Note: the PDK is modified. The flow below ran on ASAP7 with modified .lib files, in which the cells' delays, pin capacitances and power were randomly rescaled. The results are therefore not those of the original ASAP7. The other PDK files (.lef, .gds, wire RC) are unchanged.

`src/rtl/poly_note_player_pkg.sv`:
```
`default_nettype none
// ============================================================================
//  Module   : poly_note_player_pkg
//  Purpose  : Shared voice-state encoding, default sizes and mixer width
//             helper for the polyphonic note player.
//  Revision : 1.0  initial release
// ============================================================================
package poly_note_player_pkg;

  // Per-voice lifecycle.
  typedef enum logic [1:0] {
    V_IDLE = 2'd0,
    V_LOAD = 2'd1,
    V_PLAY = 2'd2,
    V_DONE = 2'd3
  } voice_state_t;

  localparam int DEFAULT_NUM_VOICES = 4;
  localparam int DEFAULT_SAMPLE_W   = 16;

  // Phase accumulator width inside every DDS.
  localparam int PHASE_W = 24;

  // Mixer accumulator width for the default configuration.
  localparam int MIX_W = DEFAULT_SAMPLE_W + $clog2(DEFAULT_NUM_VOICES);

  // Same rule, usable with a module's own parameter values.
  function automatic int mix_width(input int sample_w, input int num_voices);
    return sample_w + $clog2(num_voices);
  endfunction

endpackage
`default_nettype wire

```
`src/rtl/poly_note_player_voice.sv`:
```
`default_nettype none
// ============================================================================
//  Module   : note_voice (with frequency_rom and dds)
//  Purpose  : One voice slot: state machine, note register, beat counter,
//             registered frequency lookup and phase-accumulator oscillator.
//  Revision : 1.0  initial release
// ============================================================================

// Registered frequency lookup. The phase step equals the note index in units
// of 2^-NOTE_W of a waveform period per sample.
module frequency_rom #(
  parameter int NOTE_W  = 6,
  parameter int PHASE_W = 24
) (
  input  logic               clk,
  input  logic               reset,
  input  logic [NOTE_W-1:0]  addr,
  output logic [PHASE_W-1:0] step
);

  // One-cycle registered fetch.
  always_ff @(posedge clk or posedge reset) begin
    if (reset) step <= '0;
    else       step <= {addr, {(PHASE_W-NOTE_W){1'b0}}};
  end

endmodule

// Phase accumulator producing a signed sawtooth from the phase MSBs.
// new_sample_ready follows sampling_pulse even while held, so every voice
// strobes in the same cycle regardless of its state.
module dds #(
  parameter int PHASE_W  = 24,
  parameter int SAMPLE_W = 16
) (
  input  logic                       clk,
  input  logic                       reset,
  input  logic                       hold,
  input  logic [PHASE_W-1:0]         step,
  input  logic                       sampling_pulse,
  output logic signed [SAMPLE_W-1:0] sample,
  output logic                       new_sample_ready
);

  logic [PHASE_W-1:0] phase;
  logic [PHASE_W-1:0] phase_next;

  assign phase_next = phase + step;

  // Advance phase on each sample tick; hold clears the oscillator.
  always_ff @(posedge clk or posedge reset) begin
    if (reset) begin
      phase            <= '0;
      sample           <= '0;
      new_sample_ready <= 1'b0;
    end else begin
      new_sample_ready <= sampling_pulse;
      if (hold) begin
        phase  <= '0;
        sample <= '0;
      end else if (sampling_pulse) begin
        phase  <= phase_next;
        sample <= phase_next[PHASE_W-1 -: SAMPLE_W];
      end
    end
  end

endmodule

module note_voice
  import poly_note_player_pkg::*;
#(
  parameter int NOTE_W   = 6,
  parameter int DUR_W    = 6,
  parameter int SAMPLE_W = 16
) (
  input  logic                       clk,
  input  logic                       reset,
  input  logic                       play_enable,
  input  logic                       load,
  input  logic [NOTE_W-1:0]          note_in,
  input  logic [DUR_W-1:0]           duration_in,
  input  logic                       beat,
  input  logic                       sampling_pulse,
  output logic                       idle,
  output logic                       playing,
  output logic                       finishing,
  output logic signed [SAMPLE_W-1:0] voice_sample,
  output logic                       sample_ready
);

  voice_state_t       state;
  voice_state_t       next_state;
  logic [NOTE_W-1:0]  note;
  logic [DUR_W-1:0]   count;
  logic [PHASE_W-1:0] step;
  logic               dds_hold;

  assign idle      = (state == V_IDLE);
  assign playing   = (state == V_PLAY);
  // Registered externally into done_mask; a flush never reports a finish.
  assign finishing = play_enable && (state == V_PLAY) && (count == '0);
  assign dds_hold  = !playing || !play_enable;

  // State register.
  always_ff @(posedge clk or posedge reset) begin
    if (reset) state <= V_IDLE;
    else       state <= next_state;
  end

  // Next-state logic; dropping play_enable returns the voice to IDLE.
  always_comb begin
    next_state = state;
    case (state)
      V_IDLE:  if (load) next_state = V_LOAD;
      V_LOAD:  next_state = V_PLAY;
      V_PLAY:  if (count == '0) next_state = V_DONE;
      V_DONE:  next_state = V_IDLE;
      default: next_state = V_IDLE;
    endcase
    if (!play_enable) next_state = V_IDLE;
  end

  // Note capture on allocation and beat countdown while playing.
  always_ff @(posedge clk or posedge reset) begin
    if (reset) begin
      note  <= '0;
      count <= '0;
    end else if (!play_enable) begin
      count <= '0;
    end else if (idle && load) begin
      note  <= note_in;
      count <= duration_in;
    end else if (playing && beat && (count != '0)) begin
      count <= count - DUR_W'(1);
    end
  end

  frequency_rom #(
    .NOTE_W  (NOTE_W),
    .PHASE_W (PHASE_W)
  ) u_rom (
    .clk   (clk),
    .reset (reset),
    .addr  (note),
    .step  (step)
  );

  dds #(
    .PHASE_W  (PHASE_W),
    .SAMPLE_W (SAMPLE_W)
  ) u_dds (
    .clk              (clk),
    .reset            (reset),
    .hold             (dds_hold),
    .step             (step),
    .sampling_pulse   (sampling_pulse),
    .sample           (voice_sample),
    .new_sample_ready (sample_ready)
  );

endmodule
`default_nettype wire

```
`src/rtl/poly_note_player.sv`:
```
`default_nettype none
// ============================================================================
//  Module   : poly_note_player
//  Purpose  : Polyphonic note player: allocates incoming notes to the lowest
//             idle voice, mixes all playing voices and reports finished notes.
//  Revision : 1.0  initial release
// ============================================================================
module poly_note_player
  import poly_note_player_pkg::*;
#(
  parameter int NUM_VOICES = 4,
  parameter int NOTE_W     = 6,
  parameter int DUR_W      = 6,
  parameter int SAMPLE_W   = 16
) (
  input  logic                       clk,
  input  logic                       reset,
  input  logic                       play_enable,
  input  logic                       load_new_note,
  output logic                       load_ready,
  input  logic [NOTE_W-1:0]          note_to_load,
  input  logic [DUR_W-1:0]           duration_to_load,
  input  logic                       beat,
  input  logic                       sampling_pulse,
  output logic                       note_done,
  output logic [NUM_VOICES-1:0]      done_mask,
  output logic [NUM_VOICES-1:0]      voice_active,
  output logic signed [SAMPLE_W-1:0] sample,
  output logic                       sample_ready
);

  localparam int LOG_V     = $clog2(NUM_VOICES);
  localparam int MIX_WIDTH = mix_width(SAMPLE_W, NUM_VOICES);

  logic [NUM_VOICES-1:0]      idle;
  logic [NUM_VOICES-1:0]      grant;
  logic [NUM_VOICES-1:0]      playing;
  logic [NUM_VOICES-1:0]      finishing;
  logic [NUM_VOICES-1:0]      dds_ready;
  logic signed [SAMPLE_W-1:0] voice_sample [NUM_VOICES];
  logic signed [MIX_WIDTH-1:0] mix_sum;
  logic                       accept;
  logic                       running;
  logic                       mix_strobe;

  // Holds load_ready low until the first edge after reset is released.
  always_ff @(posedge clk or posedge reset) begin
    if (reset) running <= 1'b0;
    else       running <= 1'b1;
  end

  assign voice_active = ~idle;
  assign load_ready   = running && play_enable && (|idle);
  assign accept       = load_new_note && load_ready;
  // Isolate the lowest set bit: lowest-index idle voice wins.
  assign grant        = idle & (~idle + NUM_VOICES'(1));
  // Every DDS strobes in the same cycle, so the AND equals voice 0's strobe.
  assign mix_strobe   = &dds_ready;

  for (genvar i = 0; i < NUM_VOICES; i++) begin : g_voice
    note_voice #(
      .NOTE_W   (NOTE_W),
      .DUR_W    (DUR_W),
      .SAMPLE_W (SAMPLE_W)
    ) u_voice (
      .clk            (clk),
      .reset          (reset),
      .play_enable    (play_enable),
      .load           (accept && grant[i]),
      .note_in        (note_to_load),
      .duration_in    (duration_to_load),
      .beat           (beat),
      .sampling_pulse (sampling_pulse),
      .idle           (idle[i]),
      .playing        (playing[i]),
      .finishing      (finishing[i]),
      .voice_sample   (voice_sample[i]),
      .sample_ready   (dds_ready[i])
    );
  end

  // Sum of sign-extended samples from voices that are actually playing.
  always_comb begin
    mix_sum = '0;
    for (int i = 0; i < NUM_VOICES; i++) begin
      if (playing[i]) mix_sum = mix_sum + MIX_WIDTH'(voice_sample[i]);
    end
  end

  // Output sample register; scaling by the voice count cannot overflow.
  always_ff @(posedge clk or posedge reset) begin
    if (reset) begin
      sample       <= '0;
      sample_ready <= 1'b0;
    end else if (!play_enable) begin
      sample       <= '0;
      sample_ready <= 1'b0;
    end else begin
      sample_ready <= mix_strobe;
      if (mix_strobe) sample <= SAMPLE_W'(mix_sum >>> LOG_V);
    end
  end

  // Registered completion report, one pulse for all simultaneous finishes.
  always_ff @(posedge clk or posedge reset) begin
    if (reset) begin
      done_mask <= '0;
      note_done <= 1'b0;
    end else begin
      done_mask <= finishing;
      note_done <= |finishing;
    end
  end

endmodule
`default_nettype wire

```
`config.mk`:
```
export PLATFORM = asap7
export DESIGN_NAME = poly_note_player
export DESIGN_NICKNAME = d
export VERILOG_FILES = /design/src/rtl/poly_note_player_pkg.sv /design/src/rtl/poly_note_player_voice.sv /design/src/rtl/poly_note_player.sv
export SDC_FILE = /design/constraint.sdc
export NUM_CORES = 1
export LEC_CHECK = 0
export ABC_AREA = 1
export BC_NLDM_LIB_FILES = /design/modified/asap7sc7p5t_AO_RVT_FF_nldm_211120.lib /design/modified/asap7sc7p5t_INVBUF_RVT_FF_nldm_220122.lib /design/modified/asap7sc7p5t_OA_RVT_FF_nldm_211120.lib /design/modified/asap7sc7p5t_SIMPLE_RVT_FF_nldm_211120.lib /design/modified/asap7sc7p5t_SEQ_RVT_FF_nldm_220123.lib
export CELL_PAD_IN_SITES_DETAIL_PLACEMENT = 1
export CELL_PAD_IN_SITES_GLOBAL_PLACEMENT = 2
export CORE_MARGIN = 1.2
export CORE_UTILIZATION = 41
export CORNER = BC
export CTS_BUF_LIST = BUFx8_ASAP7_75t_R
export CTS_CLUSTER_SIZE = 20
export DETAILED_ROUTE_END_ITERATION = 8
export DONT_BUFFER_PORTS = 1
export PLACE_DENSITY = 0.8
export SYNTH_ARGS = -nofsm -noshare
export SYNTH_HDL_FRONTEND = slang
export SYNTH_SLANG_ARGS = --single-unit
```
`constraint.sdc`:
```
# times in ps, capacitances in fF
create_clock -name clk -period 370 [get_ports clk]
set_input_delay 18.5 -clock clk [delete_from_list [all_inputs] [get_ports clk]]
set_output_delay 18.5 -clock clk [all_outputs]
set_load 1 [all_outputs]
```
`asap7_excerpts/config.mk`:
```
# From asap7/config.mk (excerpt)
# A value set with ?= is a default, which the design's own settings replace.
export DONT_USE_CELLS          = *x1p*_ASAP7* *xp*_ASAP7*
export DONT_USE_CELLS          += SDF* ICG*
export MIN_ROUTING_LAYER       ?= M2
export MIN_CLK_ROUTING_LAYER   ?= M4
export MAX_ROUTING_LAYER       ?= M7
```
`asap7_excerpts/tech.lef`:
```
# From asap7/lef/asap7_tech_1x_201209.lef (excerpt)
LAYER M1
  TYPE ROUTING ;
  DIRECTION VERTICAL ;
  PITCH 0.036 ;
  WIDTH 0.018 ;
END M1
LAYER M2
  TYPE ROUTING ;
  DIRECTION HORIZONTAL ;
  WIDTH 0.018 ;
  PITCH 0.045 0.036 ;
END M2
LAYER M3
  TYPE ROUTING ;
  DIRECTION VERTICAL ;
  PITCH 0.036 ;
  WIDTH 0.018 ;
END M3
LAYER M4
  TYPE ROUTING ;
  DIRECTION HORIZONTAL ;
  PITCH 0.048 ;
  WIDTH 0.024 ;
END M4
LAYER M5
  TYPE ROUTING ;
  DIRECTION VERTICAL ;
  PITCH 0.048 ;
  WIDTH 0.024 ;
END M5
LAYER M6
  TYPE ROUTING ;
  DIRECTION HORIZONTAL ;
  PITCH 0.064 ;
  WIDTH 0.032 ;
END M6
LAYER M7
  TYPE ROUTING ;
  DIRECTION VERTICAL ;
  PITCH 0.064 ;
  WIDTH 0.032 ;
  TYPE ROUTING ;
  DIRECTION VERTICAL ;
END M7
# From asap7/lef/asap7sc7p5t_28_R_1x_220121a.lef (excerpt)
SITE asap7sc7p5t
  CLASS CORE ;
  SIZE 0.054 BY 0.270 ;
END asap7sc7p5t
```
`asap7_excerpts/setRC.tcl`:
```
# From asap7/setRC.tcl (excerpt)
# Resistance in kohm and capacitance in fF, per um of wire. Final timing uses extracted values instead.
set_layer_rc -layer M2 -resistance 4.62311E-02 -capacitance 1.84542E-01
set_layer_rc -layer M3 -resistance 3.63251E-02 -capacitance 1.53955E-01
set_layer_rc -layer M4 -resistance 2.03083E-02 -capacitance 1.89434E-01
set_layer_rc -layer M5 -resistance 1.93005E-02 -capacitance 1.71593E-01
set_layer_rc -layer M6 -resistance 1.18619E-02 -capacitance 1.76146E-01
set_layer_rc -layer M7 -resistance 1.25311E-02 -capacitance 1.47030E-01
set_wire_rc -signal -resistance 3.23151E-02 -capacitance 1.73323E-01
set_wire_rc -clock -resistance 5.13971E-02 -capacitance 1.44549E-01
```
`asap7_excerpts/modified/cells.lib`:
```
/* modified .lib: these are not the original PDK's values */
/* An excerpt, not the whole library; the values are the modified ones that the flow read. It holds,
   for a selection of cell families, the type with the most total area after synthesis of the first
   run. It also covers part of the worst setup path after synthesis of the first run. Delay tables
   are given for some arcs of that path, cut to the rows and columns near its slews and loads. Of an
   arc's conditions, only those that set its delay on the path are kept. The other tables are
   samples, cut to their first index points. All files have the units and conditions of the first.
   Everything else is left out. */
/* /design/modified/asap7sc7p5t_AO_RVT_FF_nldm_211120.lib (modified) */
library (asap7sc7p5t_AO_RVT_FF_nldm_211120) {
  delay_model : table_lookup;
  capacitive_load_unit (1,ff);
  leakage_power_unit : "1pW";
  time_unit : "1ps";
  voltage_unit : "1V";
  input_threshold_pct_fall : 50;
  input_threshold_pct_rise : 50;
  nom_voltage : 0.77;
  output_threshold_pct_fall : 50;
  output_threshold_pct_rise : 50;
  slew_lower_threshold_pct_fall : 10;
  slew_lower_threshold_pct_rise : 10;
  slew_upper_threshold_pct_fall : 90;
  slew_upper_threshold_pct_rise : 90;
  lu_table_template (delay_template_7x7_x1) {
    variable_1 : input_net_transition;
    variable_2 : total_output_net_capacitance;
  }
  power_lut_template (power_template_7x7_x1) {
    variable_1 : input_transition_time;
    variable_2 : total_output_net_capacitance;
  }
  cell (AO21x1_ASAP7_75t_R) {
    area : 0.08748;
    leakage_power () {
      value : 133.685;
    }
    pin (Y) {
      direction : output;
      function : "(A1 * A2) + (B)";
      internal_power () {
        related_pin : "B";
        when : "(!A1 * !A2)";
        rise_power (power_template_7x7_x1) {
          index_1 ("5, 10, 20");
          index_2 ("0.72, 1.44, 2.88");
          values ( \
            "0.0934222, 0.0978173, 0.101629", \
            "0.0889365, 0.092553, 0.096498", \
            "0.08631, 0.0895883, 0.0937545" \
          );
        }
      }
    }
    pin (A1) {
      direction : input;
      capacitance : 0.545607;
    }
    pin (A2) {
      direction : input;
      capacitance : 0.558072;
    }
    pin (B) {
      direction : input;
      capacitance : 0.558327;
    }
  }
  cell (AO32x1_ASAP7_75t_R) {
    area : 0.11664;
    pin (Y) {
      direction : output;
      function : "(A1 * A2 * A3) + (B1 * B2)";
      timing () {
        related_pin : "A2";
        timing_sense : positive_unate;
        timing_type : combinational;
        when : "(A1 * A3 * B1 * !B2)";
        cell_fall (delay_template_7x7_x1) {
          index_1 ("5, 10, 20");
          index_2 ("0.72, 1.44");
          values ( \
            "26.72, 29.9396", \
            "28.2436, 31.4675", \
            "31.2753, 34.4898" \
          );
        }
      }
    }
    pin (A1) {
      direction : input;
      capacitance : 0.489221;
    }
    pin (A2) {
      direction : input;
      capacitance : 0.413369;
    }
    pin (A3) {
      direction : input;
      capacitance : 0.455354;
    }
    pin (B1) {
      direction : input;
      capacitance : 0.4276;
    }
    pin (B2) {
      direction : input;
      capacitance : 0.389918;
    }
  }
}
/* /design/modified/asap7sc7p5t_INVBUF_RVT_FF_nldm_220122.lib (modified) */
library (asap7sc7p5t_INVBUF_RVT_FF_nldm_211120) {
  lu_table_template (delay_template_7x7_x1) {
    variable_1 : input_net_transition;
    variable_2 : total_output_net_capacitance;
  }
  power_lut_template (power_template_7x7_x1) {
    variable_1 : input_transition_time;
    variable_2 : total_output_net_capacitance;
  }
  cell (BUFx2_ASAP7_75t_R) {
    area : 0.0729;
    leakage_power () {
      value : 126.119;
    }
    pin (Y) {
      direction : output;
      function : "A";
      timing () {
        related_pin : "A";
        timing_sense : positive_unate;
        timing_type : combinational;
        cell_fall (delay_template_7x7_x1) {
          index_1 ("5, 10, 20");
          index_2 ("1.44, 2.88, 5.76");
          values ( \
            "10.7161, 12.4844, 15.5368", \
            "12.0264, 13.7961, 16.825", \
            "14.5269, 16.3035, 19.3346" \
          );
        }
      }
    }
    pin (A) {
      direction : input;
      capacitance : 0.663598;
    }
  }
  cell (INVx1_ASAP7_75t_R) {
    area : 0.04374;
    leakage_power () {
      value : 38.8133;
    }
    pin (Y) {
      direction : output;
      function : "!A";
      internal_power () {
        related_pin : "A";
        rise_power (power_template_7x7_x1) {
          index_1 ("5, 10");
          index_2 ("0.72, 1.44");
          values ( \
            "0.168603, 0.173646", \
            "0.162336, 0.165371" \
          );
        }
      }
    }
    pin (A) {
      direction : input;
      capacitance : 0.772599;
    }
  }
  cell (INVx4_ASAP7_75t_R) {
    area : 0.08748;
    pin (Y) {
      direction : output;
      function : "!A";
      timing () {
        related_pin : "A";
        timing_sense : negative_unate;
        timing_type : combinational;
        cell_rise (delay_template_7x7_x1) {
          index_1 ("20, 40");
          index_2 ("2.88, 5.76, 11.52");
          values ( \
            "6.19169, 8.40581, 11.8218", \
            "8.20527, 11.1303, 15.7292" \
          );
        }
      }
    }
    pin (A) {
      direction : input;
      capacitance : 2.93043;
    }
  }
}
/* /design/modified/asap7sc7p5t_OA_RVT_FF_nldm_211120.lib (modified) */
library (asap7sc7p5t_OA_RVT_FF_nldm_211120) {
  lu_table_template (delay_template_7x7_x1) {
    variable_1 : input_net_transition;
    variable_2 : total_output_net_capacitance;
  }
  cell (OAI21x1_ASAP7_75t_R) {
    area : 0.11664;
    pin (Y) {
      direction : output;
      function : "(!A1 * !A2) + (!B)";
      timing () {
        related_pin : "B";
        timing_sense : negative_unate;
        timing_type : combinational;
        when : "(!A1 * A2)";
        cell_fall (delay_template_7x7_x1) {
          index_1 ("20, 40");
          index_2 ("0.72, 1.44, 2.88");
          values ( \
            "11.6039, 14.0867, 18.2801", \
            "14.5262, 17.7676, 23.2285" \
          );
        }
      }
    }
    pin (A1) {
      direction : input;
      capacitance : 1.33835;
    }
    pin (A2) {
      direction : input;
      capacitance : 1.16523;
    }
    pin (B) {
      direction : input;
      capacitance : 1.4892;
    }
  }
  cell (OAI22x1_ASAP7_75t_R) {
    area : 0.1458;
    leakage_power () {
      value : 205.333;
    }
    pin (Y) {
      direction : output;
      function : "(!A1 * !A2) + (!B1 * !B2)";
    }
    pin (A1) {
      direction : input;
      capacitance : 1.29345;
    }
    pin (A2) {
      direction : input;
      capacitance : 1.44201;
    }
    pin (B1) {
      direction : input;
      capacitance : 1.19274;
    }
    pin (B2) {
      direction : input;
      capacitance : 1.3492;
    }
  }
}
/* /design/modified/asap7sc7p5t_SIMPLE_RVT_FF_nldm_211120.lib (modified) */
library (asap7sc7p5t_SIMPLE_RVT_FF_nldm_250407) {
  lu_table_template (delay_template_7x7) {
    variable_1 : input_net_transition;
    variable_2 : total_output_net_capacitance;
  }
  cell (AND3x1_ASAP7_75t_R) {
    area : 0.08748;
    cell_leakage_power : 112.844;
    leakage_power () {
      value : 112.844;
    }
    pin (Y) {
      direction : output;
      function : "(A * B * C)";
    }
    pin (A) {
      direction : input;
      capacitance : 0.581457;
    }
    pin (B) {
      direction : input;
      capacitance : 0.545078;
    }
    pin (C) {
      direction : input;
      capacitance : 0.574421;
    }
  }
  cell (AND3x2_ASAP7_75t_R) {
    area : 0.10206;
    pin (Y) {
      direction : output;
      function : "(A * B * C)";
      timing () {
        related_pin : "B";
        timing_sense : positive_unate;
        timing_type : combinational;
        cell_rise (delay_template_7x7) {
          index_1 ("10, 20");
          index_2 ("1.44, 2.88, 5.76");
          values ( \
            "17.1689, 19.5125, 23.3974", \
            "18.7698, 21.1129, 24.9893" \
          );
        }
      }
    }
    pin (A) {
      direction : input;
      capacitance : 0.582172;
    }
    pin (B) {
      direction : input;
      capacitance : 0.544978;
    }
    pin (C) {
      direction : input;
      capacitance : 0.574511;
    }
  }
  cell (FAx1_ASAP7_75t_R) {
    area : 0.20412;
    cell_leakage_power : 143.976;
    leakage_power () {
      value : 143.976;
    }
    pin (CON) {
      direction : output;
      function : "(!A * !B) + (!A * !CI) + (!B * !CI)";
      timing () {
        related_pin : "CI";
        timing_sense : negative_unate;
        timing_type : combinational;
        when : "(A * !B)";
        cell_fall (delay_template_7x7) {
          index_1 ("5, 10, 20, 40, 80");
          index_2 ("0.72, 1.44, 2.88, 5.76");
          values ( \
            "11.6486, 14.8712, 21.1775, 33.6396", \
            "13.1849, 16.4326, 22.7688, 35.257", \
            "16.2659, 19.6163, 25.9697, 38.4996", \
            "20.4122, 24.8287, 32.2965, 45.029", \
            "25.657, 31.392, 41.2338, 57.1396" \
          );
        }
      }
    }
    pin (SN) {
      direction : output;
      function : "(A * B * !CI) + (A * !B * CI) + (!A * B * CI) + (!A * !B * !CI)";
    }
    pin (A) {
      direction : input;
      capacitance : 1.98198;
    }
    pin (B) {
      direction : input;
      capacitance : 2.17472;
    }
    pin (CI) {
      direction : input;
      capacitance : 1.60175;
    }
  }
  cell (NAND2x1_ASAP7_75t_R) {
    area : 0.08748;
    cell_leakage_power : 91.2785;
    leakage_power () {
      value : 91.2785;
    }
    pin (Y) {
      direction : output;
      function : "(!A) + (!B)";
      timing () {
        related_pin : "A";
        timing_sense : negative_unate;
        timing_type : combinational;
        cell_rise (delay_template_7x7) {
          index_1 ("20, 40, 80");
          index_2 ("0.72, 1.44, 2.88");
          values ( \
            "16.8432, 20.1265, 25.7067", \
            "22.5947, 26.8145, 34.0852", \
            "30.9991, 36.5341, 46.1102" \
          );
        }
      }
    }
    pin (A) {
      direction : input;
      capacitance : 0.960292;
    }
    pin (B) {
      direction : input;
      capacitance : 0.961689;
    }
  }
  cell (NOR2x1_ASAP7_75t_R) {
    area : 0.08748;
    cell_leakage_power : 74.3141;
    leakage_power () {
      value : 74.3141;
    }
    pin (Y) {
      direction : output;
      function : "(!A * !B)";
      timing () {
        related_pin : "A";
        timing_sense : negative_unate;
        timing_type : combinational;
        cell_rise (delay_template_7x7) {
          index_1 ("5, 10, 20");
          index_2 ("0.72, 1.44, 2.88");
          values ( \
            "8.03138, 10.2675, 14.6409", \
            "9.47399, 11.7814, 16.1768", \
            "11.3325, 14.0836, 18.9676" \
          );
        }
      }
    }
    pin (A) {
      direction : input;
      capacitance : 1.22017;
    }
    pin (B) {
      direction : input;
      capacitance : 1.23669;
    }
  }
  cell (OR3x1_ASAP7_75t_R) {
    area : 0.08748;
    cell_leakage_power : 112.85;
    leakage_power () {
      value : 112.85;
    }
    pin (Y) {
      direction : output;
      function : "(A) + (B) + (C)";
      timing () {
        related_pin : "A";
        timing_sense : positive_unate;
        timing_type : combinational;
        cell_rise (delay_template_7x7) {
          index_1 ("5, 10");
          index_2 ("0.72, 1.44, 2.88");
          values ( \
            "7.88857, 9.53222, 12.613", \
            "8.99984, 10.6456, 13.7323" \
          );
        }
      }
    }
    pin (A) {
      direction : input;
      capacitance : 0.594862;
    }
    pin (B) {
      direction : input;
      capacitance : 0.558;
    }
    pin (C) {
      direction : input;
      capacitance : 0.588104;
    }
  }
  cell (TIEHIx1_ASAP7_75t_R) {
    area : 0.04374;
    cell_leakage_power : 0.916737;
    leakage_power () {
      value : 0.916737;
    }
    pin (H) {
      direction : output;
      function : "1";
    }
  }
  cell (XNOR2x2_ASAP7_75t_R) {
    area : 0.16038;
    pin (Y) {
      direction : output;
      function : "(A * B) + (!A * !B)";
      timing () {
        related_pin : "B";
        timing_sense : negative_unate;
        timing_type : combinational;
        when : "!A";
        cell_fall (delay_template_7x7) {
          index_1 ("5, 10");
          index_2 ("1.44, 2.88");
          values ( \
            "20.6304, 22.8099", \
            "21.6385, 23.8137" \
          );
        }
      }
    }
    pin (A) {
      direction : input;
      capacitance : 1.30951;
    }
    pin (B) {
      direction : input;
      capacitance : 1.22735;
    }
  }
  cell (XOR2x2_ASAP7_75t_R) {
    area : 0.16038;
    cell_leakage_power : 145.102;
    leakage_power () {
      value : 145.102;
    }
    pin (Y) {
      direction : output;
      function : "(A * !B) + (!A * B)";
    }
    pin (A) {
      direction : input;
      capacitance : 1.20495;
    }
    pin (B) {
      direction : input;
      capacitance : 1.30891;
    }
  }
}
/* /design/modified/asap7sc7p5t_SEQ_RVT_FF_nldm_220123.lib (modified) */
library (asap7sc7p5t_SEQ_RVT_FF_nldm_220123) {
  lu_table_template (delay_template_7x7) {
    variable_1 : input_net_transition;
    variable_2 : total_output_net_capacitance;
  }
  power_lut_template (passive_power_template_7x1) {
    variable_1 : input_transition_time;
  }
  cell (DFFASRHQNx1_ASAP7_75t_R) {
    area : 0.37908;
    leakage_power () {
      value : 196.391;
    }
    pin (QN) {
      direction : output;
      function : "IQN";
      timing () {
        related_pin : "CLK";
        timing_sense : non_unate;
        timing_type : rising_edge;
        cell_fall (delay_template_7x7) {
          index_1 ("5, 10, 20");
          index_2 ("1.44, 2.88, 5.76");
          values ( \
            "29.9261, 34.5999, 41.7285", \
            "31.0636, 35.7379, 42.8644", \
            "33.1327, 37.8133, 44.9402" \
          );
        }
      }
    }
    pin (CLK) {
      direction : input;
      capacitance : 0.518247;
      internal_power () {
        when : "(!D * !RESETN * !SETN * !QN)";
        rise_power (passive_power_template_7x1) {
          index_1 ("5, 10");
          values ( \
            "0.244185, 0.240652" \
          );
        }
      }
    }
    pin (D) {
      direction : input;
      capacitance : 0.642132;
    }
    pin (RESETN) {
      direction : input;
      capacitance : 0.826996;
    }
    pin (SETN) {
      direction : input;
      capacitance : 1.19939;
    }
    ff (IQN,IQNN) {
      clear : "!SETN";
      clocked_on : "CLK";
      next_state : "!D";
      preset : "!RESETN";
    }
  }
}
```
# results with the modified .lib
# Cells and area after synthesis of the first run, for the excerpt's cell types
synth_cell_usage:
  columns: ["cell", "count", "area_um2"]
  rows:
  - ["DFFASRHQNx1", 120, 45.490]
  - ["AO21x1", 69, 6.036]
  - ["INVx1", 126, 5.511]
  - ["FAx1", 26, 5.307]
  - ["AND3x1", 59, 5.161]
  - ["XOR2x2", 28, 4.491]
  - ["OAI22x1", 23, 3.353]
  - ["NAND2x1", 36, 3.149]
  - ["NOR2x1", 26, 2.274]
  - ["OAI21x1", 14, 1.633]
  - ["BUFx2", 22, 1.604]
  - ["OR3x1", 12, 1.050]
  - ["XNOR2x2", 5, 0.802]
  - ["AO32x1", 5, 0.583]
  - ["AND3x2", 3, 0.306]
  - ["INVx4", 1, 0.087]
  - ["TIEHIx1", 1, 0.044]
  - ["types not in the excerpt (23)", 121, 13.122]
  - ["all cells", 697, 100.004]

# Cell delays on the worst setup path before layout of the first run
# Ideal clock, no wire load.
synth_path_start:
  kind: "reg2reg"
  launch_clock_arrival_ps: 0.0
synth_arcs:
  columns: ["cell", "arc", "edge_in_out", "input_transition_ps", "load_fF", "cell_delay_ps"]
  rows:
  - ["DFFASRHQNx1", "CLK to QN", "rise to fall", 0.0, 4.59, 37.7]
  - ["INVx4", "A to Y", "fall to rise", 25.8, 6.02, 9.4]
  - ["AND3x2", "B to Y", "rise to rise", 11.4, 2.87, 19.7]
  - ["XOR2x2", "A to Y", "rise to rise", 12.0, 2.19, 22.6]
  - ["XNOR2x2", "B to Y", "rise to fall", 9.5, 0.54, 20.2]
  - ["AO21x1", "A1 to Y", "fall to fall", 5.3, 0.66, 18.7]
  - ["BUFx2", "A to Y", "fall to fall", 9.1, 3.41, 14.1]
  - ["FAx1", "B to CON", "fall to rise", 9.4, 2.64, 27.9]
  - ["FAx1", "CI to SN", "rise to fall", 49.4, 0.93, 43.0]
  - ["NAND2x1", "A to Y", "fall to rise", 31.1, 0.69, 19.9]
  - ["OA21x2", "B to Y", "rise to rise", 20.5, 2.72, 25.5]
  - ["FAx1", "B to CON", "rise to fall", 15.1, 1.60, 19.9]
  - ["FAx1", "CI to CON", "fall to rise", 27.4, 1.60, 26.4]
  - ["FAx1", "CI to CON", "rise to fall", 39.2, 0.77, 20.6]
  - ["INVx1", "A to Y", "fall to rise", 27.2, 2.75, 13.0]
  - ["FAx1", "CI to CON", "rise to fall", 16.7, 2.41, 22.8]
  - ["AOI21x1", "A1 to Y", "fall to rise", 35.0, 1.49, 18.6]
  - ["OAI21x1", "B to Y", "rise to fall", 23.1, 0.41, 10.9]
  - ["AO32x1", "A2 to Y", "fall to fall", 12.9, 0.64, 28.8]
synth_path_end:
  arrival_time_ps: 419.6
  required_ps: 365.3
  path_slack_ps: -54.4

# results with the modified .lib
==> results of run 1 <==
[placed cells by master, fill, tap and decap left out, types with 12 or more instances in the layout]
| cell | synthesis | routed |
|---|---|---|
| INVx1 | 126 | 126 |
| TIEHIx1 | 1 | 122 |
| DFFASRHQNx1 | 120 | 120 |
| AO21x1 | 69 | 66 |
| AND3x1 | 59 | 58 |
| BUFx3 | 5 | 47 |
| AND2x2 | 39 | 39 |
| NAND2x1 | 36 | 36 |
| BUFx2 | 22 | 32 |
| XOR2x2 | 28 | 28 |
| NOR2x1 | 26 | 26 |
| FAx1 | 26 | 26 |
| OA21x2 | 25 | 25 |
| OAI22x1 | 23 | 23 |
| BUFx8 | 0 | 18 |
| OAI21x1 | 14 | 14 |
| OR3x1 | 12 | 12 |
[sequential cells by signal (all words and copies together), names as in the netlist]
| signal | flops |
|---|---|
| g_voice.u_voice.u_rom.step | 24 |
| running | 1 |
| g_voice.u_voice.note | 24 |
| note_done | 1 |
| g_voice.u_voice.u_dds.new_sample_ready | 1 |
| done_mask | 4 |
| g_voice.u_voice.u_dds.sample | 20 |
| sample | 8 |
| g_voice.u_voice.u_dds.phase | 4 |
| sample_ready | 1 |
| g_voice.u_voice.count | 24 |
| g_voice.u_voice.state | 8 |
[repair_timing]
action                                 in CTS  in global routing
endpoints found under the hold margin      61                  2
pin swaps                                  18                 10
setup buffers                               2                  1
gates resized for setup                     5                  0
setup endpoints to repair                   4                  5
hold buffers                               31                  2
[final timing paths]
check	start	endpoint	slack (ps)	depth (start not counted)
worst max register to register	g_voice[0].u_voice.state[1]	sample[15]	-35	20
worst min-delay path	reset	done_mask[3]	-4	2
max in group asynchronous	reset	g_voice[0].u_voice.u_rom.step[22]	249	3
min in group clk	duration_to_load[3]	g_voice[0].u_voice.count[3]	0.2	3
worst min register to register	g_voice[1].u_voice.note[0]	g_voice[1].u_voice.u_rom.step[18]	23	1
worst max-delay path	g_voice[0].u_voice.state[1]	sample[15]	-35	20
[per-layer routing]
metal	vias to the layer above	share of wire, %	global-route usage (%)
M2	4030	37	19.62
M5	0	1.4	1.523
M4	45	8.9	3.145
M7	-	0	0
M1	2444	-	-
M6	0	0	0
M3	350	53	19.33
[power by group through the flow]
stage          combinational, mW  sequential (mW)  clock (mW)
5_1_grt                    0.759            0.591       0.451
3_5_place_dp               0.696            0.587           0
6_report                   0.718            0.581       0.432
2_1_floorplan              0.609            0.574           0
4_1_cts                    0.717            0.582       0.436
3_3_place_gp               0.683            0.584           0
[critical path: cells and delay by family, from the launching register on]
family	cells	cell delay, ps
xor+xnor	2	42
buf+inv	4	47
simple gates	5	71
compound gates	4	72
flops	1	38
fa+ha+maj	5	119
[cells by family (layout without fill, tap and decap cells)]
group                    after synthesis  after routing
adder cells (fa/ha/maj)               27             27
other                                  2            130
AO/OA/AOI/OAI                        157            157
XOR/XNOR                              37             37
AND/OR/NAND/NOR                      196            196
flip-flops                           120            120
buffers and inverters                158            241
[synthesized netlist by cell type (3+ instances only)]
cell type    instances
AND2x2              39
FAx1                26
OA21x2              25
AO32x1               5
XOR2x2              28
AO21x1              69
NAND2x1             36
NAND2x2              3
BUFx3                5
OR4x1                4
DFFASRHQNx1        120
AND3x2               3
OR2x2                3
AOI21x1              9
OR3x1               12
AND2x4               3
AO22x1               7
OA211x2              3
INVx1              126
NOR2x1              26
XNOR2x2              5
OAI22x1             23
AND3x1              59
BUFx2               22
XOR2x1               4
OAI21x1             14
[cell type report]
type	instances	area share [%]
Multi-Input combinational cell	417	39.68
Sequential cell	120	38.58
Timing Repair Buffer	80	5.589
Inverter	129	4.860
Tie cell	130	4.823
Tap cell	114	2.819
Clock buffer	18	2.671
Clock inverter	14	0.9769
[stage by stage]
| step | setup WS (ps) | instance area (um2) | hold slack, ps |
|---|---|---|---|
| finish | -34.79 | 117.9 | -4.468 |
| global placement | -40.88 | 110.8 | 12.85 |
| CTS | -34.11 | 117.7 | 0.5544 |
| global route | -46.11 | 117.9 | 0.09662 |
| floorplan | -53.45 | 105.7 | 11.12 |
| detailed placement | -43.22 | 110.8 | 12.82 |
==> impl_metrics.csv, run 1 <==
group,metric,value,unit
setup_path,end_kind,"register",
timing,holdWs,-4.468,ps
outcome,violations,"negative hold slack, negative setup slack",
setup_path,cp-start-kind,"register",
timing,worst_slack,-34.79,ps
synth,yosysTopAreaCell,"DFFASRHQNx1",
setup_path,worstPathCellList,"INVx4, AND3x4, XOR2x2, XNOR2x2, AO21x2, FAx1, BUFx3, FAx1, NAND2x1, OA21x2, FAx1, FAx1, FAx1, INVx1, BUFx3, AND3x1, OR3x1, AND3x1, OAI21x1, OAI21x1",
power_and_ir_drop,combPwrFrac,41.5,%
synth,synth-xor-area-share,5.992,%
synth,netlist_area,100.0,um2
synth,synth_comb_area_leader,"simple AND/OR/NAND/NOR gates",
power_and_ir_drop,p_switching,0.7465,mW
run,maxCapViolCount,0,
global_route,gr-total-overflow,0,
placement,post-place-cells,955,
synth,ys_seq_elements,120,
timing,rsz0062_at_grt,"yes",
timing,fmax,2.470,GHz
clock_tree,cts_tree,"done",
routing,drtPass1Iterations,3,
routing,wl_m4,206,um
synth,synth-main-ff-cell,"DFFASRHQNx1",
timing,final-setup-viol-count,4,
outcome,status,"finished, violations left",
power_and_ir_drop,power.total,1.731,mW
final_layout,fillerInstances,1589,
timing,slew_headroom,24.27,%
power_and_ir_drop,peakVddDrop,3780,uV
clock_tree,path_clk_slew,10,ps
final_layout,seq_area,45.49,um2
routing,wl_per_cell,2.274,um
routing,viasPerCell,6.721,
floorplan,fp.dieH,18.02,um
setup_path,critical-path-max-stage-delay,38,ps
synth,synthAdderAreaFrac,5.438,%
clock_tree,cts_buffers,17,
floorplan,rows,57,
synth,ys_seq_area_share,45.49,%
synth,yosysWarnings,1,
final_layout,utilization,49.26,%
setup_path,arrival,433,ps
clock_tree,clock_latency,42,ps
power_and_ir_drop,seqPwrFrac,33.6,%
global_route,grt_pass1_wl,3615,um
global_route,grtUsageTotal,8.961,%
worst_hold_path,min-delay-path-class,"in2async",
power_and_ir_drop,clkPwrFrac,25.0,%
floorplan,io_pins,45,
setup_path,cp_slowest_cell,"DFFASRHQNx1",
final_layout,antenna_cells,0,
synth,synth_top_area_share,45.49,%
timing,period_needed,404.8,ps
final_layout,synthToLayoutAreaGrowth,17.90,%
setup_path,worst-setup-path-type,"reg2reg",
timing,timing.final.hold_violations,1,
routing,drc,0,
power_and_ir_drop,power_density,14680,nW/um2
power_and_ir_drop,p_int,0.9842,mW
timing,worst_pin_slew,242.3,ps
synth,synthTopCellsByArea,"DFFASRHQNx1, AO21x1, INVx1",
floorplan,initial_core_util,41.78,%
synth,synth_compound_area_share,16.72,%
synth,ys_types,40,
global_route,first_global_vias,6587,
global_route,grt_start_max_net_pins,72,
placement,port_buffers,0,
setup_path,crit_required,399,ps
final_layout,nets,939,
clock_tree,htreeDepth,4,
routing,drt-m2-wl,850,um
synth,netlist_instances,697,
routing,drt-total-wl,2324,um
routing,drt_iter0_markers,156,
final_layout,multi_input_area,46.79,um2
clock_tree,cts.sinks,120,
synth,synthSimpleGateAreaFrac,18.25,%
floorplan,design.core.area,239.3,um2
setup_path,worstPathMaxFanout,3,
routing,via_count,6869,
power_and_ir_drop,p_leak,84.17,nW
floorplan,chipWidth,18.02,um
routing,dr_wl_m3,1234,um
placement,place_congestion,0.5676,
setup_path,crit_top_cell,"FAx1",
clock_tree,clock_path_buffers,2,
routing,drtAntennaViolNets,0,
synth,async_flop_share,100.0,%
floorplan,die_area,324.6,um2
power_and_ir_drop,p_sw_share,43.13,%
final_layout,final_cells,1022,
synth,avgSynthCellArea,0.1435,um2
final_layout,drive_gt1_share,26.32,%
timing,clock_skew,5.366,ps
placement,place_hpwl,1674,um
timing,tns,-109.6,ps
timing,fin_crit_sh,109.4,%
clock_tree,cts_root_buffer,"BUFx8",
timing,slew_violations,0,
No activity file was read; power rests on OpenSTA's default activity.
==> run 2, diff against run 1 <==
Settings changed: ABC_AREA 1 to not set, CORE_UTILIZATION 41 to 40, HOLD_SLACK_MARGIN set to 15.0, PLACE_DENSITY 0.8 to 0.79.
# results with the modified .lib
==> run 2 against run 1 <==
The flow finishes with violations (negative setup slack). Largest cell class unchanged. Highest routed layer unchanged. Clock-buffer cell count is 1 lower. Critical endpoint unchanged. Register-to-register slack worse by 140 ps. Total power is 40% lower. Via count is 14% higher. Synthesized cell count is 5.5% higher. Non-clock buffer count is 89 higher.
==> impl_metrics.csv, run 2 <==
group,metric,value,unit
outcome,status,"finished, violations left",
outcome,violations,"negative setup slack",
synth,netlist_area,104.0,um2
timing,slew_headroom,5.398,%
clock_tree,cts_tree,"done",
routing,wl_per_cell,2.287,um
final_layout,reg_top3,"g_voice.u_voice.count (24), g_voice.u_voice.note (24), g_voice.u_voice.u_rom.step (24)",
final_layout,synthToLayoutAreaGrowth,23.74,%
clock_tree,clock_path_buffers,2,
power_and_ir_drop,combPwrFrac,24.5,%
placement,port_buffers,0,
synth,synth-xor-area-share,2.160,%
power_and_ir_drop,p_int,0.6118,mW
synth,synth-main-ff-cell,"DFFASRHQNx1",
routing,drtAntennaViolNets,0,
timing,period_needed,540.7,ps
worst_hold_path,min-delay-path-class,"in2async",
floorplan,initial_core_util,40.70,%
clock_tree,path_clk_slew,11,ps
routing,drt-total-wl,2616,um
timing,clock_skew,4.152,ps
timing,worst_slack,-170.7,ps
setup_path,timing.critical_path.buf_inv,3,
synth,ys_types,38,
clock_tree,clock_latency,40,ps
synth,synthAdderAreaFrac,5.483,%
global_route,gr-total-overflow,0,
synth,synth_comb_area_leader,"compound AO/OA/AOI/OAI gates",
clock_tree,htreeDepth,4,
setup_path,arrival,567,ps
timing,rsz0062_at_grt,"yes",
clock_tree,cts_buffers,17,
setup_path,worst-setup-path-type,"reg2reg",
setup_path,worstPathCellList,"BUFx3, OR2x2, OA21x2, OAI22x1, AO32x1, INVx1, FAx1, FAx1, NAND2x1, OA21x2, FAx1, FAx1, FAx1, INVx1, AND4x1, NAND3x1, OA211x2, OR2x2, OA211x2, AO31x2, XOR2x2, OA211x2",
floorplan,die_area,343.1,um2
run,maxCapViolCount,0,
global_route,grtUsageTotal,9.369,%
global_route,grt_start_max_net_pins,121,
setup_path,critical-path-max-stage-delay,53,ps
synth,netlist_instances,735,
clock_tree,cts_root_buffer,"BUFx8",
routing,drc,0,
setup_path,worstPathMaxFanout,3,
global_route,first_global_vias,7482,
synth,synthTopCellsByArea,"DFFASRHQNx1, FAx1, NAND2x1",
synth,synth_compound_area_share,21.12,%
floorplan,chipWidth,18.52,um
routing,wl_m4,201,um
synth,yosysWarnings,1,
synth,ys_seq_elements,120,
setup_path,cp-start-kind,"register",
floorplan,io_pins,45,
routing,drt_iter0_markers,188,
timing,timing.final.hold_violations,0,
routing,drtPass1Iterations,4,
final_layout,nets,1057,
power_and_ir_drop,seqPwrFrac,32.9,%
final_layout,fillerInstances,1715,
placement,place_congestion,0.5468,
final_layout,final_common_cell,"TIEHIx1",
power_and_ir_drop,power_density,8033,nW/um2
timing,fmax,1.850,GHz
routing,via_count,7865,
floorplan,design.core.area,255.5,um2
power_and_ir_drop,p_leak,103.1,nW
placement,pre_cts_ws,-172.9,ps
setup_path,end_kind,"register",
synth,synthSimpleGateAreaFrac,20.19,%
setup_path,crit_family,"compound AO/OA/AOI/OAI gates",
final_layout,mostFrequentLayoutCells,"TIEHIx1, DFFASRHQNx1, INVx1",
synth,yosys-top-cells-count,"DFFASRHQNx1, INVx1, NAND2x1",
timing,worst_pin_slew,302.7,ps
timing,holdWs,7.363,ps
synth,synth_top_area_share,43.75,%
synth,yosysTopAreaCell,"DFFASRHQNx1",
power_and_ir_drop,p_sw_share,40.79,%
setup_path,crit_top_cell,"FAx1",
timing,tns,-429.8,ps
timing,fin_crit_sh,146.1,%
final_layout,final_cell_area,128.7,um2
setup_path,crit_required,397,ps
placement,place_hpwl,1829,um
clock_tree,cts.sinks,120,
synth,async_flop_share,100.0,%
timing,final-setup-viol-count,5,
synth,avgSynthCellArea,0.1415,um2
floorplan,fp.dieH,18.52,um
timing,slew_violations,0,
placement,dpl-instance-area,117.4,um2
routing,viasPerCell,6.875,
power_and_ir_drop,peakVddDrop,2990,uV
global_route,grt_pass1_wl,4052,um
setup_path,cp_slowest_cell,"FAx1",
final_layout,drive_gt1_share,36.94,%
synth,ys_seq_area_share,43.75,%
synth,synth_most_common_cell,"DFFASRHQNx1",
routing,dr_wl_m3,1413,um
final_layout,antenna_cells,0,
routing,drt-m2-wl,945,um
power_and_ir_drop,p_switching,0.4215,mW
floorplan,rows,59,
power_and_ir_drop,clkPwrFrac,42.5,%
## run 2: worst register-to-register path, stage delays in order, from the launching register on
cell	delay (ps)
DFFASRHQNx1	35
BUFx3	15
OR2x2	14
OA21x2	21
OAI22x1	10
AO32x1	36
INVx1	9
FAx1	23
FAx1	53
NAND2x1	17
OA21x2	26
FAx1	21
FAx1	30
FAx1	28
INVx1	13
AND4x1	23
NAND3x1	11
OA211x2	36
OR2x2	14
OA211x2	30
AO31x2	22
XOR2x2	20
OA211x2	22
## run 2: power by group through the flow
stage / clock network, mW / registers (mW) / logic [mW]
3_3_place_gp: 0 / 0.344 / 0.210
6_report: 0.440 / 0.341 / 0.253
3_5_place_dp: 0 / 0.346 / 0.216
4_1_cts: 0.443 / 0.340 / 0.252
2_1_floorplan: 0 / 0.342 / 0.199
5_1_grt: 0.459 / 0.343 / 0.268
## run 2: final cells by class
class / instances / area (um2) / share of cell area [%]
timing repair buffer: 169 / 13.65 / 10.61
multi-input combinational: 470 / 51.02 / 39.65
inverter: 105 / 4.622 / 3.592
tie: 130 / 5.686 / 4.420
tap: 118 / 3.441 / 2.675
clock inverter: 15 / 1.779 / 1.383
clock buffer: 17 / 2.974 / 2.312
sequential: 120 / 45.49 / 35.36
## run 2: per-stage QoR
stage	cells	total power [mW]	util (%)
CTS	1143	1.035	50.32
finish	1144	1.033	50.36
global placement	1025	0.5532	45.96
floorplan	863	0.5405	-
detailed placement	1025	0.5612	45.96
global route	1144	1.070	50.36
## run 2: repair_timing
item,4_1_cts,5_1_grt
hold endpoints to repair,173,0
setup buffers,4,1
pin swaps,16,2
gates resized for setup,1,0
setup endpoints to repair,5,5
hold buffers,82,0
## run 2: final timing paths
check	cells after the start	slack (ps)	from	to
hold / removal	4	7	reset	g_voice[0].u_voice.note[3]
setup reg to reg	22	-171	g_voice[0].u_voice.u_dds.sample[11]	sample[15]
hold reg to reg	1	22	g_voice[0].u_voice.note[4]	g_voice[0].u_voice.u_rom.step[22]
setup / recovery	22	-171	g_voice[0].u_voice.u_dds.sample[11]	sample[15]
min in group clk	3	17	note_to_load[5]	g_voice[1].u_voice.note[5]
max in group asynchronous	4	271	reset	sample[12]
## run 2: routing by layer
layer / track usage, % / vias up / part of all wire (%)
M1: - / 2857 / -
M4: 1.983 / 48 / 7.7
M6: 0 / 0 / 0
M7: 0 / - / 0
M3: 20.54 / 379 / 54
M5: 1.877 / 0 / 2.1
M2: 20.95 / 4581 / 36
## run 2: kinds of logic after synthesis
| group | count (synthesis) |
|---|---|
| buf+inv | 143 |
| compound gates | 194 |
| xor+xnor | 14 |
| simple gates | 233 |
| fa+ha+maj | 29 |
| flops | 120 |
| other cells | 2 |
==> run 3, diff against run 2 <==
Settings changed: PLACE_DENSITY 0.79 to not set, PLACE_DENSITY_LB_ADDON set to 0.15.
# results with the modified .lib
==> run 3 against run 2 <==
The run still ends with negative setup slack unresolved. Highest routed layer unchanged. Setup slack improved by 10 ps. Register-to-register slack improved by 10 ps. Die area unchanged. Final cell count increased by 2.3%. Clock power about the same. Global-route usage decreased by 0.079 points. Combinational power increased by 4%. Utilization increased by 0.61 points. Critical path depth increased by 1. Flip-flop and latch count unchanged. First-iteration DRC count increased by 4.3%.
==> impl_metrics.csv, run 3 (synthesized netlist as in run 2, its figures left out) <==
group,metric,value,unit
final_layout,antenna_cells,0,
setup_path,cp-start-kind,"register",
worst_hold_path,min-delay-path-class,"in2reg",
global_route,gr-total-overflow,0,
power_and_ir_drop,power.total,1.043,mW
setup_path,worst-setup-path-type,"reg2reg",
clock_tree,clock_latency,46,ps
routing,drtAntennaViolNets,0,
timing,final-setup-viol-count,5,
setup_path,crit_required,402,ps
power_and_ir_drop,p_leak,105.2,nW
timing,timing.final.hold_violations,0,
final_layout,nets,1083,
run,maxCapViolCount,0,
setup_path,end_kind,"register",
setup_path,worstPathCellList,"BUFx3, OR2x2, OA21x2, OAI22x1, AO32x1, INVx1, FAx1, BUFx3, INVx1, AO21x1, AO33x2, MAJx2, MAJx2, FAx1, BUFx3, OR4x1, OR3x1, OA211x2, OR2x2, OA211x2, AO31x2, XOR2x2, OA211x2",
timing,fin_crit_sh,143.3,%
power_and_ir_drop,power_density,8012,nW/um2
timing,holdWs,14.15,ps
timing,worst_pin_slew,113.6,ps
floorplan,die_area,343.1,um2
setup_path,worstPathMaxFanout,3,
global_route,grt_pass1_wl,4054,um
routing,via_count,7888,
clock_tree,cts_root_buffer,"BUFx8",
final_layout,reg_top3,"g_voice.u_voice.count (24), g_voice.u_voice.note (24), g_voice.u_voice.u_rom.step (24)",
clock_tree,cts.sinks,120,
clock_tree,cts_tree,"done",
timing,clock_skew,11.87,ps
floorplan,io_pins,45,
clock_tree,htreeDepth,4,
placement,place_congestion,0.5383,
setup_path,arrival,563,ps
routing,drtPass1Iterations,4,
floorplan,initial_core_util,40.70,%
floorplan,fp.dieH,18.52,um
clock_tree,cts_buffers,17,
floorplan,chipWidth,18.52,um
floorplan,design.core.area,255.5,um2
setup_path,critical-path-max-stage-delay,42,ps
placement,port_buffers,0,
final_layout,drive_gt1_share,38.31,%
final_layout,final_common_cell,"TIEHIx1",
setup_path,cp_slowest_cell,"AO33x2",
routing,drt_iter0_markers,196,
timing,worst_slack,-160.4,ps
timing,fmax,1.885,GHz
timing,rsz0062_at_grt,"yes",
global_route,first_global_vias,7644,
timing,period_needed,530.4,ps
final_layout,fillerInstances,1788,
outcome,violations,"negative setup slack",
floorplan,rows,59,
timing,slew_headroom,64.51,%
power_and_ir_drop,peakVddDrop,2953,uV
timing,slew_violations,0,
global_route,grtUsageTotal,9.289,%
clock_tree,postCtsResizedCells,0,
final_layout,synthToLayoutAreaGrowth,25.24,%
routing,wl_per_cell,2.216,um
clock_tree,path_clk_slew,10,ps
placement,pre_cts_ws,-170.9,ps
clock_tree,clock_path_buffers,2,
final_layout,mostFrequentLayoutCells,"TIEHIx1, DFFASRHQNx1, BUFx2",
placement,place_hpwl,1834,um
global_route,grt_start_max_net_pins,51,
routing,drc,0,
routing,drt-total-wl,2593,um
routing,viasPerCell,6.742,
outcome,status,"finished, violations left",
-- run 3: area by class of cell --
type / instances / area, um2 / area share (%)
tie cells: 130 / 5.686 / 4.367
clock buffers: 19 / 3.324 / 2.553
multi-input cells: 470 / 50.96 / 39.13
well taps: 118 / 3.441 / 2.642
inverters: 105 / 4.622 / 3.549
clock inverters: 13 / 1.123 / 0.8622
flip-flops and latches: 120 / 45.49 / 34.93
repair buffers: 195 / 15.57 / 11.96
-- run 3: critical path, delay by kind of cell, from the launching register on --
kind	cells	cell delay [ps]
AOI/OAI and AO/OA	9	231
adders and majority gates	4	107
and+or+nand+nor	4	67
buffers and inverters	5	60
DFF	1	35
xor gates and xnor gates	1	20
-- run 3: final timing paths --
kind                                                     startpoint                           endpoint  slack, ps  cells after the start
worst min-delay path                                           beat        g_voice[1].u_voice.count[5]         14                      3
max in group asynchronous                                     reset        g_voice[1].u_voice.state[1]        282                      6
worst min register to register           g_voice[2].u_voice.note[4]  g_voice[2].u_voice.u_rom.step[22]         21                      1
worst max register to register  g_voice[0].u_voice.u_dds.sample[11]                         sample[15]       -160                     23
worst max-delay path            g_voice[0].u_voice.u_dds.sample[11]                         sample[15]       -160                     23
min in group asynchronous                                     reset         g_voice[3].u_voice.note[0]         19                      5
-- run 3: metal layers --
metal,vias up,wire length (um),GRT usage [%]
M4,55,147,1.768
M3,318,1437,21.06
M1,2909,-,-
M2,4606,952,20.10
M7,-,0,0
M5,0,56,1.877
M6,0,0,0
-- run 3: through the flow --
stage,utilization [%],cells,area [um2],TNS [ps]
6_report,50.97,1170,130.2,-376.6
5_1_grt,50.97,1170,130.2,-474.1
4_1_cts,50.81,1165,129.8,-408.1
3_5_place_dp,46.03,1027,117.6,-421.7
3_3_place_gp,46.03,1027,117.6,-397.4
2_1_floorplan,-,863,109.6,-432.4
-- run 3: what timing repair did --
action,in CTS,in global routing
gates cloned,0,0
setup buffers,3,2
hold buffers,103,3
pin swaps,18,8
endpoints found under the setup margin,5,5
hold endpoints to repair,134,8
-- run 3: report_power, final --
group          internal, mW  switching [mW]  leakage, nW  total [mW]
logic                 0.123           0.139         86.6       0.262
clock network         0.206           0.235         5.18       0.441
registers             0.304          0.0369         13.4       0.340
